===== config.mk =====
export PLATFORM = ihp-sg13g2
export DESIGN_NAME = uart_loader
export DESIGN_NICKNAME = d
export VERILOG_FILES = /design/src/rtl/uart_loader_pkg.sv /design/src/rtl/uart_loader_word_pack.sv /design/src/rtl/uart_loader.sv
export SDC_FILE = /design/constraint.sdc
export NUM_CORES = 1
export LEC_CHECK = 0
export ABC_AREA = 1
export BUFFER_PORTS_ARGS = -buffer_cell sg13g2_buf_2
export CORE_ASPECT_RATIO = 0.8
export CORE_MARGIN = 20
export CORE_UTILIZATION = 40
export CTS_BUF_LIST = sg13g2_buf_4 sg13g2_buf_8
export CTS_CLUSTER_DIAMETER = 80
export CTS_CLUSTER_SIZE = 7
export DETAILED_ROUTE_END_ITERATION = 8
export GPL_TIMING_DRIVEN = 0
export PLACE_DENSITY = 0.7
export SYNTH_ARGS = -nofsm -noshare
export SYNTH_HDL_FRONTEND = slang
export SYNTH_SLANG_ARGS = --single-unit

===== constraint.sdc =====
create_clock -name clk -period 3.9 [get_ports clk]
set_input_delay 0.78 -clock clk [delete_from_list [all_inputs] [get_ports clk]]
set_output_delay 0.78 -clock clk [all_outputs]
set_load 0.1 [all_outputs]

===== src/rtl/uart_loader_pkg.sv =====
// uart_loader_pkg: shared constants, command/state encodings and helpers for the framed UART loader.
package uart_loader_pkg;

    localparam logic [7:0] SYNC_BYTE = 8'hA5;
    localparam logic [7:0] ACK_BYTE  = 8'h06;
    localparam logic [7:0] NAK_BYTE  = 8'h15;

    typedef enum logic [7:0] {
        CMD_WR_INSN = 8'h01,
        CMD_WR_DATA = 8'h02,
        CMD_RUN     = 8'h03,
        CMD_HALT    = 8'h04
    } cmd_e;

    typedef enum logic [2:0] {
        IDLE,
        CMD,
        ADDR,
        LEN,
        PAYLOAD,
        CHK,
        RESP
    } state_e;

    function automatic logic is_cmd(input logic [7:0] b);
        return b >= 8'h01 && b <= 8'h04;
    endfunction

    function automatic logic is_wr(input logic [7:0] b);
        return b == CMD_WR_INSN || b == CMD_WR_DATA;
    endfunction

endpackage


===== src/rtl/uart_loader_word_pack.sv =====
// uart_loader_word_pack: packs 4 little-endian bytes into a word; word_valid is high with the 4th byte.
module uart_loader_word_pack
    import uart_loader_pkg::*;
(
    input  logic        clk,
    input  logic        reset,
    input  logic        clear,
    input  logic        byte_valid,
    input  logic [7:0]  byte_in,
    output logic [31:0] word,
    output logic        word_valid
);

    logic [23:0] sr;
    logic [1:0]  idx;

    assign word       = {byte_in, sr};
    assign word_valid = byte_valid && idx == 2'd3;

    always_ff @(posedge clk) begin
        if (reset) begin
            sr  <= '0;
            idx <= '0;
        end else if (clear) begin
            idx <= '0;
        end else if (byte_valid) begin
            idx <= idx + 2'd1;
            sr  <= {byte_in, sr[23:8]};
        end
    end

endmodule


===== src/rtl/uart_loader.sv =====
// uart_loader: framed host loader (SYNC/CMD/ADDR/LEN/payload/CHK) driving core memory writes and run control.
// Define UART_LOADER_CHK_EN to expect and verify the trailing XOR checksum byte.
module uart_loader
    import uart_loader_pkg::*;
#(
    parameter int RUN_DELAY      = 100,
    parameter int TIMEOUT_CYCLES = 1000000,
    parameter int MAX_WORDS      = 16384
) (
    input  logic        clk,
    input  logic        reset,
    input  logic        rx_rd,
    input  logic [7:0]  rx_byte,
    output logic [31:0] insn_addr,
    output logic [31:0] insn_din,
    output logic        insn_we,
    output logic [31:0] data_addr,
    output logic [31:0] data_din,
    output logic        data_we,
    output logic        run,
    output logic        ack_valid,
    output logic [7:0]  ack_byte,
    output logic        busy,
    output logic        err
);

`ifdef UART_LOADER_CHK_EN
    localparam bit CHK_EN = 1'b1;
`else
    localparam bit CHK_EN = 1'b0;
`endif

    state_e      state, state_n, post;
    logic        rx_rd_q, acc, nak_n, resp_nak, expire, wv, enter_resp, frame_ok, pend;
    logic [7:0]  cmd_q, fcmd, chk, len_lo;
    logic [1:0]  idx;
    logic [15:0] words_left, len_full;
    logic [31:0] addr_ptr, word, to_cnt, dly;

    assign acc        = rx_rd & ~rx_rd_q;
    assign len_full   = {rx_byte, len_lo};
    assign fcmd       = (state == CMD) ? rx_byte : cmd_q;
    assign post       = CHK_EN ? CHK : RESP;
    assign expire     = state != IDLE && state != RESP && !acc && to_cnt == 32'(TIMEOUT_CYCLES - 1);
    assign enter_resp = state_n == RESP && state != RESP;
    assign frame_ok   = enter_resp && !nak_n;

    uart_loader_word_pack u_pack (
        .clk        (clk),
        .reset      (reset),
        .clear      (state != PAYLOAD),
        .byte_valid (acc && state == PAYLOAD),
        .byte_in    (rx_byte),
        .word       (word),
        .word_valid (wv)
    );

    always_ff @(posedge clk) begin
        if (reset)
            state <= IDLE;
        else
            state <= state_n;
    end

    always_comb begin
        state_n = state;
        nak_n   = 1'b0;
        case (state)
            IDLE:    state_n = (acc && rx_byte == SYNC_BYTE) ? CMD : IDLE;
            CMD: if (acc) begin
                nak_n   = !is_cmd(rx_byte);
                state_n = nak_n ? RESP : is_wr(rx_byte) ? ADDR : post;
            end
            ADDR:    state_n = (acc && idx == 2'd3) ? LEN : ADDR;
            LEN: if (acc && idx[0]) begin
                nak_n   = 32'(len_full) > 32'(MAX_WORDS);
                state_n = nak_n ? RESP : (len_full == 16'd0) ? post : PAYLOAD;
            end
            PAYLOAD: state_n = (wv && words_left == 16'd1) ? post : PAYLOAD;
            CHK: if (acc) begin
                state_n = RESP;
                nak_n   = rx_byte != chk;
            end
            default: state_n = IDLE;
        endcase
        // A byte arriving in the expiry cycle keeps expire low, so it wins.
        if (expire) begin
            state_n = RESP;
            nak_n   = 1'b1;
        end
    end

    always_comb begin
        busy      = state != IDLE;
        ack_valid = state == RESP;
        ack_byte  = (state == RESP) ? (resp_nak ? NAK_BYTE : ACK_BYTE) : 8'h00;
    end

    always_ff @(posedge clk) begin
        if (reset) begin
            rx_rd_q    <= 1'b0;
            cmd_q      <= '0;
            chk        <= '0;
            len_lo     <= '0;
            idx        <= '0;
            words_left <= '0;
            addr_ptr   <= '0;
            to_cnt     <= '0;
            dly        <= '0;
            pend       <= 1'b0;
            run        <= 1'b0;
            resp_nak   <= 1'b0;
            err        <= 1'b0;
            insn_we    <= 1'b0;
            data_we    <= 1'b0;
            insn_addr  <= '0;
            insn_din   <= '0;
            data_addr  <= '0;
            data_din   <= '0;
        end else begin
            rx_rd_q <= rx_rd;
            to_cnt  <= (acc || state == IDLE) ? 32'd0 : to_cnt + 32'd1;
            idx     <= (state_n != state) ? 2'd0 : idx + 2'(acc);
            insn_we <= wv && cmd_q == CMD_WR_INSN;
            data_we <= wv && cmd_q == CMD_WR_DATA;
            if (acc && state == IDLE && rx_byte == SYNC_BYTE) begin
                chk <= '0;
                err <= 1'b0;
            end
            if (acc && state inside {CMD, ADDR, LEN, PAYLOAD})
                chk <= chk ^ rx_byte;
            if (acc && state == CMD)
                cmd_q <= rx_byte;
            if (acc && state == ADDR)
                addr_ptr <= (idx == 2'd3) ? {rx_byte, addr_ptr[31:10], 2'b00} : {rx_byte, addr_ptr[31:8]};
            if (acc && state == LEN) begin
                len_lo     <= rx_byte;
                words_left <= len_full;
            end
            if (wv) begin
                words_left <= words_left - 16'd1;
                addr_ptr   <= addr_ptr + 32'd4;
                if (cmd_q == CMD_WR_INSN) begin
                    insn_addr <= addr_ptr;
                    insn_din  <= word;
                end else begin
                    data_addr <= addr_ptr;
                    data_din  <= word;
                end
            end
            if (enter_resp) begin
                resp_nak <= nak_n;
                if (nak_n)
                    err <= 1'b1;
            end
            // Loading memory always stops the core and cancels a pending start.
            if (acc && state == CMD && is_wr(rx_byte)) begin
                run  <= 1'b0;
                pend <= 1'b0;
            end else if (frame_ok && fcmd == CMD_RUN) begin
                pend <= 1'b1;
                dly  <= 32'(RUN_DELAY - 1);
            end else if (frame_ok && fcmd == CMD_HALT) begin
                run  <= 1'b0;
                pend <= 1'b0;
            end else if (pend) begin
                dly <= dly - 32'd1;
                if (dly <= 32'd1) begin
                    run  <= 1'b1;
                    pend <= 1'b0;
                end
            end
        end
    end

endmodule


==> results.json, run 1 <==
{
  "seqCellArea_um2": 14800,
  "ant_nets": 0,
  "p_sw_mw": 0.930,
  "die-height_um": 271,
  "grt_overflow": 0,
  "wl_um": 59200,
  "slew_headroom_pct": 76.2,
  "critPathCaptureType": "flip-flop",
  "antenna_found_initial": 0,
  "place_congestion": 0.488,
  "synth_ff_type": "dfrbpq_1",
  "core_region_area_um2": 65300,
  "grt_max_degree": 9,
  "clock_skew_ns": 0.0123,
  "die_w_um": 329,
  "final.period_utilization_pct": 90.1,
  "drv_slew": 0,
  "grt_pass1_vias": 13000,
  "dieArea_um2": 89000,
  "crit_cells": 25,
  "cts_resized": 0,
  "cp_num_buf_inv": 12,
  "criticalPathCategory": "in2reg",
  "p_comb_share_pct": 2.3,
  "rr_endpoint": "dly[18]",
  "status": "complete, no violations",
  "dr.first_iter.drc_count": 710,
  "syn2layout_area_growth_pct": 20.6,
  "clk_latency_ns": 0.30,
  "cts.sinks": 302,
  "peakVddDrop_mv": 4.47,
  "initial_core_util_pct": 40.8,
  "drv_fanout": 0,
  "synth_cell_types": 36,
  "dr_wl_metal4_um": 1870,
  "fmax_mhz": 285,
  "cts_made_buffers": 53,
  "clock_power_share_pct": 30.4,
  "regToRegSetupSlack_ns": 0.55,
  "antenna_cells": 0,
  "clockBufferDepth": 3,
  "cts-hold-fix-buffers": 0,
  "crit_path_top_delay_cell": "nor2_2",
  "wire_per_inst_um": 25.7,
  "holdPathStages": 1,
  "dr.pass1.iters": 4,
  "syn_area_um2": 26600,
  "p_per_area_nw_per_um2": 194,
  "grt_usage_pct": 8.52,
  "setup_violations": 0,
  "num_io_pins": 153,
  "hold_class": "reg2reg",
  "r2r_start": "state[2]",
  "rows": 60,
  "worstPathMaxFanout": 8,
  "avgSynthCellArea_um2": 15.5,
  "synth_cells": 1714,
  "p_int_mw": 5.29,
  "htreeDepth": 3,
  "fillCellCount": 3872,
  "hold_viol_final": 0,
  "fin_crit_ns": 3.51,
  "yosysSeqAreaShare_pct": 55.5,
  "layout_common_cells": "302 x dfrbpq_1, 302 x tiehi, 269 x a21oi_1",
  "clockRootBuffer": "buf_8",
  "clk_pin_slew_ns": 0.03,
  "highest_layer": "Metal5",
  "metal2_length_um": 30200,
  "portBuffers": 140,
  "cellLeakagePower_nw": 2210,
  "vias": 12800,
  "place_hpwl_um": 47000,
  "required_ns": 4.07,
  "hold_end": "to_cnt[0]",
  "worstRegToRegCells": 28,
  "cp_top_family": "simple AND/OR/NAND/NOR gates",
  "grt_pass1_wl_um": 89400,
  "cp.arrival_ns": 3.68,
  "fin_nets": 2314,
  "yosys_warnings": 1,
  "setup_tns_ns": 0,
  "total_power_mw": 6.23,
  "startpoint": "rx_rd",
  "grt_setup_unrepaired": "no",
  "routed_via_density": 5.57,
  "cts_setup_buffers": 0,
  "p_seq_share_pct": 67.4,
  "maxCapViolCount": 0,
  "worst_slew_pin_slew_ns": 0.596,
  "cts_tree": "built",
  "route.detailed.drc": 0,
  "path_common_cell": "inv_1",
  "cp-start-kind": "input port",
  "multi_input_area_um2": 9140,
  "crit_path_max_incr_delay_ns": 0.24,
  "hp-start": "to_cnt[0]",
  "ys_ff_latch": 302,
  "wl_metal3_um": 27000,
  "drive_gt1_share_pct": 10.6,
  "swShare_pct": 14.9,
  "n_tap_cell": 0
}
## kinds of logic after synthesis
family                    synth area share, %
AOI/OAI and AO/OA                        17.7
and+or+nand+nor                          14.9
buffers and inverters                    10.1
DFF                                      55.5
xor gates and xnor gates                 1.63
other                                  0.0545
## routing by layer
metal	GRT usage (%)	vias up
Metal4	0.0434	8
Metal2	20.5	5787
Metal5	0	-
Metal1	-	6738
Metal3	14.2	315
## worst max path at each step
| stage | slack, ns | to |
|---|---|---|
| floorplan | 0.43 | ack_byte[4] |
| global placement | 0.37 | dly[4] |
| detailed placement | 0.15 | dly[18] |
| CTS | 0.47 | dly[18] |
| global route | 0.1 | dly[4] |
| finish | 0.39 | dly[18] |
## final cells by class
type	count	area share (%)
Sequential cell	302	46.0
Timing Repair Buffer	230	5.99
Inverter	264	4.50
Buffer	128	3.86
Multi-Input combinational cell	1018	28.5
Tie cell	306	6.91
Clock inverter	2	0.0508
Clock buffer	57	4.18
## through the flow
stage | worst slack (ns) | hold slack [ns] | instance area, µm² | util (%) | cells
3_3_place_gp | 0.373 | 0.258 | 30100 | 46.1 | 2158
6_report | 0.387 | 0.263 | 32100 | 49.2 | 2307
2_1_floorplan | 0.430 | 0.245 | 28800 | - | 2018
5_1_grt | 0.0962 | 0.298 | 32100 | 49.2 | 2307
4_1_cts | 0.470 | 0.268 | 32100 | 49.2 | 2307
3_5_place_dp | 0.152 | 0.258 | 30800 | 47.1 | 2248
## synth_stat cells (2+ instances only)
master,instances,share of area [%]
xnor2_1,16,0.87
nand3b_1,7,0.33
xor2_1,14,0.76
nor3_2,7,0.43
nand2_2,5,0.20
o21ai_1,207,7.0
nor2_2,4,0.16
a21o_1,2,0.095
dfrbpq_1,302,56
nor4_1,20,0.82
a22oi_1,26,1.1
buf_2,6,0.20
nand4_1,20,0.82
a21oi_1,269,9.2
nor3_1,53,1.8
nand2_1,164,4.5
and3_1,2,0.095
buf_8,18,1.6
nor2b_1,12,0.41
and2_1,6,0.20
buf_1,103,2.8
nand2b_1,12,0.41
nand3_1,25,0.85
a221oi_1,6,0.33
nor2b_2,3,0.14
nor2_1,134,3.7
inv_1,262,5.4
## state kept, by name, summed over array words and instances (netlist names), 3 cells and up
register / flops
addr_ptr: 32
chk: 8
cmd_q: 8
data_addr: 32
data_din: 32
dly: 32
insn_addr: 32
insn_din: 32
len_lo: 8
state: 3
to_cnt: 32
u_pack.sr: 24
words_left: 16
## worst reg2reg max path, delay by kind of cell, from the launching register on
family          cells  stage delay, ns
flops               1            0.17
simple gates       12            1.15
buf+inv            14            1.68
compound gates      2            0.23
## power by group through the flow
stage / Sequential (mW) / Combinational (mW) / Clock, mW
floorplan: 4.23 / 0.0906 / 0
global placement: 4.23 / 0.123 / 0
detailed placement: 4.23 / 0.134 / 0
CTS: 4.19 / 0.135 / 1.91
global route: 4.19 / 0.160 / 2.02
finish: 4.19 / 0.141 / 1.89
Power figures use the tool's default switching activity.
==> run 2, diff against run 1 <==
--- a/config.mk
+++ b/config.mk
@@ -9,13 +9,13 @@
 export BUFFER_PORTS_ARGS = -buffer_cell sg13g2_buf_2
 export CORE_ASPECT_RATIO = 0.8
 export CORE_MARGIN = 20
-export CORE_UTILIZATION = 40
+export CORE_UTILIZATION = 65
 export CTS_BUF_LIST = sg13g2_buf_4 sg13g2_buf_8
 export CTS_CLUSTER_DIAMETER = 80
 export CTS_CLUSTER_SIZE = 7
 export DETAILED_ROUTE_END_ITERATION = 8
 export GPL_TIMING_DRIVEN = 0
-export PLACE_DENSITY = 0.7
+export PLACE_DENSITY = 0.95
 export SYNTH_ARGS = -nofsm -noshare
 export SYNTH_HDL_FRONTEND = slang
 export SYNTH_SLANG_ARGS = --single-unit
==> run 2 against run 1 <==
Effect of this change: cell count unchanged; worst hold slack better by 0.015 ns; worst setup slack better by 0.015 ns; sequential power about the same; clock power about the same; critical path depth up 4; utilization up 31 points; sequential share of layout area unchanged; die area down 34%; clock skew up 0.0011 ns; largest power group unchanged.
==> results.json, run 2 (same netlist as run 1, synthesis figures left out) <==
{
  "status": "complete, no violations",
  "hold_class": "reg2reg",
  "fmax_mhz": 286,
  "slew_headroom_pct": 78.5,
  "criticalPathCategory": "reg2reg",
  "antenna_cells": 0,
  "design_area_um2": 32100,
  "cp-start-kind": "flip-flop",
  "crit_path_top_delay_cell": "nor3_1",
  "dieArea_um2": 58900,
  "clock_skew_ns": 0.0134,
  "antenna_found_initial": 0,
  "wl_um": 62500,
  "initial_core_util_pct": 66.3,
  "dr.pass1.iters": 5,
  "cts_setup_buffers": 0,
  "worstPathMaxFanout": 8,
  "cts_tree": "built",
  "critPathCaptureType": "flip-flop",
  "p_seq_share_pct": 67.2,
  "die_w_um": 266,
  "rows": 47,
  "syn2layout_area_growth_pct": 20.6,
  "place_hpwl_um": 47100,
  "vias": 14200,
  "swShare_pct": 15.1,
  "fin_nets": 2314,
  "finalHoldWorstSlack_ns": 0.278,
  "wire_per_inst_um": 27.1,
  "maxCapViolCount": 0,
  "route.detailed.drc": 0,
  "worst_slew_pin_slew_ns": 0.540,
  "setup_tns_ns": 0,
  "p_sw_mw": 0.943,
  "setup_violations": 0,
  "p_per_area_nw_per_um2": 194,
  "num_io_pins": 153,
  "n_tap_cell": 0,
  "clk_pin_slew_ns": 0.03,
  "grt_max_degree": 9,
  "cts-hold-fix-buffers": 0,
  "clock_power_share_pct": 30.5,
  "peakVddDrop_mv": 2.40,
  "grt_pass1_vias": 13600,
  "drv_fanout": 0,
  "drv_slew": 0,
  "core_region_area_um2": 40200,
  "routed_via_density": 6.15,
  "cp.arrival_ns": 3.67,
  "htreeDepth": 3,
  "dr.first_iter.drc_count": 1216,
  "p_comb_share_pct": 2.3,
  "grt_usage_pct": 13.8,
  "portBuffers": 140,
  "hold_viol_final": 0,
  "final.period_utilization_pct": 89.7,
  "grt_setup_unrepaired": "no",
  "cellLeakagePower_nw": 729,
  "clk_latency_ns": 0.30,
  "clockRootBuffer": "buf_8",
  "fin_crit_ns": 3.50,
  "placed_cell_area_um2": 30800,
  "cts.sinks": 302,
  "stdcell_count": 2307,
  "crit_path_max_incr_delay_ns": 0.31,
  "cts_resized": 0,
  "required_ns": 4.07,
  "ant_nets": 0,
  "layout_common_cells": "302 x dfrbpq_1, 302 x tiehi, 269 x a21oi_1",
  "dp_cells": 2248,
  "worstRegToRegCells": 29,
  "die-height_um": 221,
  "clockBufferDepth": 3,
  "holdPathStages": 1,
  "place_congestion": 0.500,
  "grt_overflow": 0,
  "p_int_mw": 5.29,
  "grt_pass1_wl_um": 96200,
  "cts_made_buffers": 53,
  "drive_gt1_share_pct": 10.6
}
-- run 2: cell counts in the layout (fill, tap and decap cells not counted) --
Identical to the previous run, type by type.
-- run 2: path summary, 6_finish.rpt --
check            start         to  slack (ns)
max reg2reg   state[2]     dly[4]        0.40
min          to_cnt[0]  to_cnt[0]        0.28
min reg2reg  to_cnt[0]  to_cnt[0]        0.28
max           state[2]     dly[4]        0.40
-- run 2: power groups by stage --
stage | Combinational, mW | Sequential (mW) | Clock [mW]
floorplan | 0.0906 | 4.23 | 0
global placement | 0.117 | 4.23 | 0
detailed placement | 0.129 | 4.23 | 0
CTS | 0.131 | 4.19 | 1.89
global route | 0.160 | 4.19 | 2.00
finish | 0.144 | 4.19 | 1.90
-- run 2: final cells by class --
class                           count  area (µm²)
Clock inverter                      2        16.3
Multi-Input combinational cell   1018        9140
Inverter                          264        1440
Clock buffer                       57        1340
Timing Repair Buffer              230        1920
Sequential cell                   302       14800
Tie cell                          306        2220
Fill cell                        1467        8040
Buffer                            128        1240
-- run 2: through the flow --
stage / setup slack, ns / util [%] / power [mW]
after floorplan: 0.430 / - / 4.32
after global placement: 0.401 / 75.0 / 4.35
after detailed placement: 0.287 / 76.6 / 4.36
after CTS: 0.538 / 80.0 / 6.21
after global routing: 0.0366 / 80.0 / 6.35
final: 0.402 / 80.0 / 6.24
-- run 2: critical path: cells and delay by family, from the launching register on --
| kind | cells | cell delay, ns |
|---|---|---|
| flip-flops | 1 | 0.17 |
| buffers and inverters | 12 | 1.35 |
| XOR/XNOR | 1 | 0.11 |
| AND/OR/NAND/NOR | 15 | 1.63 |
| AO/OA/AOI/OAI | 1 | 0.11 |
-- run 2: routing by layer --
metal | up-vias | global-route usage [%] | wire length [µm]
Metal5 | - | 0.0770 | 154
Metal4 | 20 | 1.29 | 6190
Metal3 | 964 | 19.9 | 25200
Metal2 | 6468 | 35.7 | 30900
Metal1 | 6732 | - | -
==> run 3, diff against run 2 <==
--- a/config.mk
+++ b/config.mk
@@ -15,7 +15,7 @@
 export CTS_CLUSTER_SIZE = 7
 export DETAILED_ROUTE_END_ITERATION = 8
 export GPL_TIMING_DRIVEN = 0
-export PLACE_DENSITY = 0.95
+export PLACE_DENSITY = 0.9
 export SYNTH_ARGS = -nofsm -noshare
 export SYNTH_HDL_FRONTEND = slang
 export SYNTH_SLANG_ARGS = --single-unit
==> run 3 against run 2 <==
Effect of this change: count of clock-buffer cells in the layout unchanged; die area unchanged; first-iteration DRC count down 20%; register-to-register slack worse by 0.03 ns; non-clock buffer count unchanged; via count is 2.7% lower; combinational power hardly changed; sequential power hardly changed; critical path depth unchanged; sequential share of layout area unchanged; clock skew down 0.0054 ns.
==> results.json, run 3 (same netlist as run 1, synthesis figures left out) <==
{
  "crit_path_max_incr_delay_ns": 0.22,
  "layout_common_cells": "302 x dfrbpq_1, 302 x tiehi, 269 x a21oi_1",
  "place_hpwl_um": 45700,
  "dieArea_um2": 58900,
  "fin_crit_ns": 3.66,
  "total_power_mw": 6.22,
  "place_ws_ns": 0.119,
  "cts_tree": "built",
  "fin_nets": 2314,
  "grt_pass1_vias": 13500,
  "slew_headroom_pct": 77.6,
  "cts_made_buffers": 53,
  "cp-start-kind": "input port",
  "crit_path_top_delay_cell": "nor2_2",
  "clk_latency_ns": 0.29,
  "stdcell_count": 2307,
  "dp_cells": 2248,
  "wl_um": 60200,
  "grt_pass1_wl_um": 92800,
  "final.period_utilization_pct": 93.9,
  "grt_overflow": 0,
  "cts_resized": 0,
  "drv_fanout": 0,
  "cellLeakagePower_nw": 696,
  "antenna_cells": 0,
  "grt_max_degree": 9,
  "maxCapViolCount": 0,
  "setup_tns_ns": 0,
  "design_area_um2": 32100,
  "num_io_pins": 153,
  "setup_ws_ns": 0.237,
  "placed_cell_area_um2": 30800,
  "ant_nets": 0,
  "clock_skew_ns": 0.00796,
  "criticalPathCategory": "in2reg",
  "p_per_area_nw_per_um2": 194,
  "required_ns": 4.07,
  "die-height_um": 221,
  "place_congestion": 0.485,
  "htreeDepth": 3,
  "fmax_mhz": 273,
  "cts.sinks": 302,
  "die_w_um": 266,
  "drive_gt1_share_pct": 10.6,
  "initial_core_util_pct": 66.3,
  "core_region_area_um2": 40200,
  "rows": 47,
  "hold_class": "reg2reg",
  "critPathCaptureType": "flip-flop",
  "cp.arrival_ns": 3.83,
  "routed_via_density": 5.98,
  "n_tap_cell": 0,
  "antenna_found_initial": 0,
  "grt_usage_pct": 13.3,
  "clk_pin_slew_ns": 0.03,
  "cts_setup_buffers": 0,
  "worstPathMaxFanout": 8,
  "clockRootBuffer": "buf_8",
  "clockBufferDepth": 3,
  "status": "complete, no violations",
  "peakVddDrop_mv": 5.20,
  "syn2layout_area_growth_pct": 20.6,
  "route.detailed.drc": 0,
  "worst_slew_pin_slew_ns": 0.561,
  "wire_per_inst_um": 26.1,
  "drv_slew": 0,
  "dr.first_iter.drc_count": 976,
  "setup_violations": 0,
  "grt_setup_unrepaired": "no",
  "vias": 13800,
  "dr.pass1.iters": 5,
  "cts-hold-fix-buffers": 0,
  "hold_viol_final": 0,
  "portBuffers": 140
}
## run 3: cell counts in the layout (fill, tap and decap cells not counted)
No cell type changed its count.
## run 3: power by group
part / internal [mW] / switching [mW]
sequential: 4.19 / 0.000982
combinational: 0.0243 / 0.120
clock: 1.08 / 0.805
## run 3: path summary, 6_finish.rpt
kind | cells past startpoint | startpoint | to | slack (ns)
setup reg to reg | 30 | state[2] | dly[4] | 0.37
hold / removal | 1 | to_cnt[0] | to_cnt[0] | 0.27
setup / recovery | 29 | rx_rd | dly[4] | 0.24
hold reg to reg | 1 | to_cnt[0] | to_cnt[0] | 0.27
## run 3: worst max-delay path, delay by kind of cell
family / cells / cell delay, ns
buf+inv: 12 / 1.28
simple gates: 15 / 1.51
compound gates: 1 / 0.12
xor+xnor: 1 / 0.12
## run 3: stage by stage
stage	util, %	hold WS, ns
after CTS	80.0	0.275
after detailed placement	76.6	0.265
after floorplan	-	0.245
after global routing	80.0	0.298
after global placement	75.0	0.258
final	80.0	0.269
## run 3: area by class of cell
class | instances | area [µm²]
clock inverter | 2 | 16.3
multi-input combinational | 1018 | 9140
timing repair buffer | 230 | 1920
sequential | 302 | 14800
inverter | 264 | 1440
clock buffer | 57 | 1340
tie | 306 | 2220
buffer | 128 | 1240
fill | 1610 | 8040
## run 3: layer usage
| layer | global-route usage, % | vias up | routed length (µm) |
|---|---|---|---|
| Metal5 | 0 | - | 155 |
| Metal4 | 1.43 | 30 | 5030 |
| Metal3 | 19.6 | 770 | 24900 |
| Metal2 | 33.6 | 6264 | 30100 |
| Metal1 | - | 6736 | - |
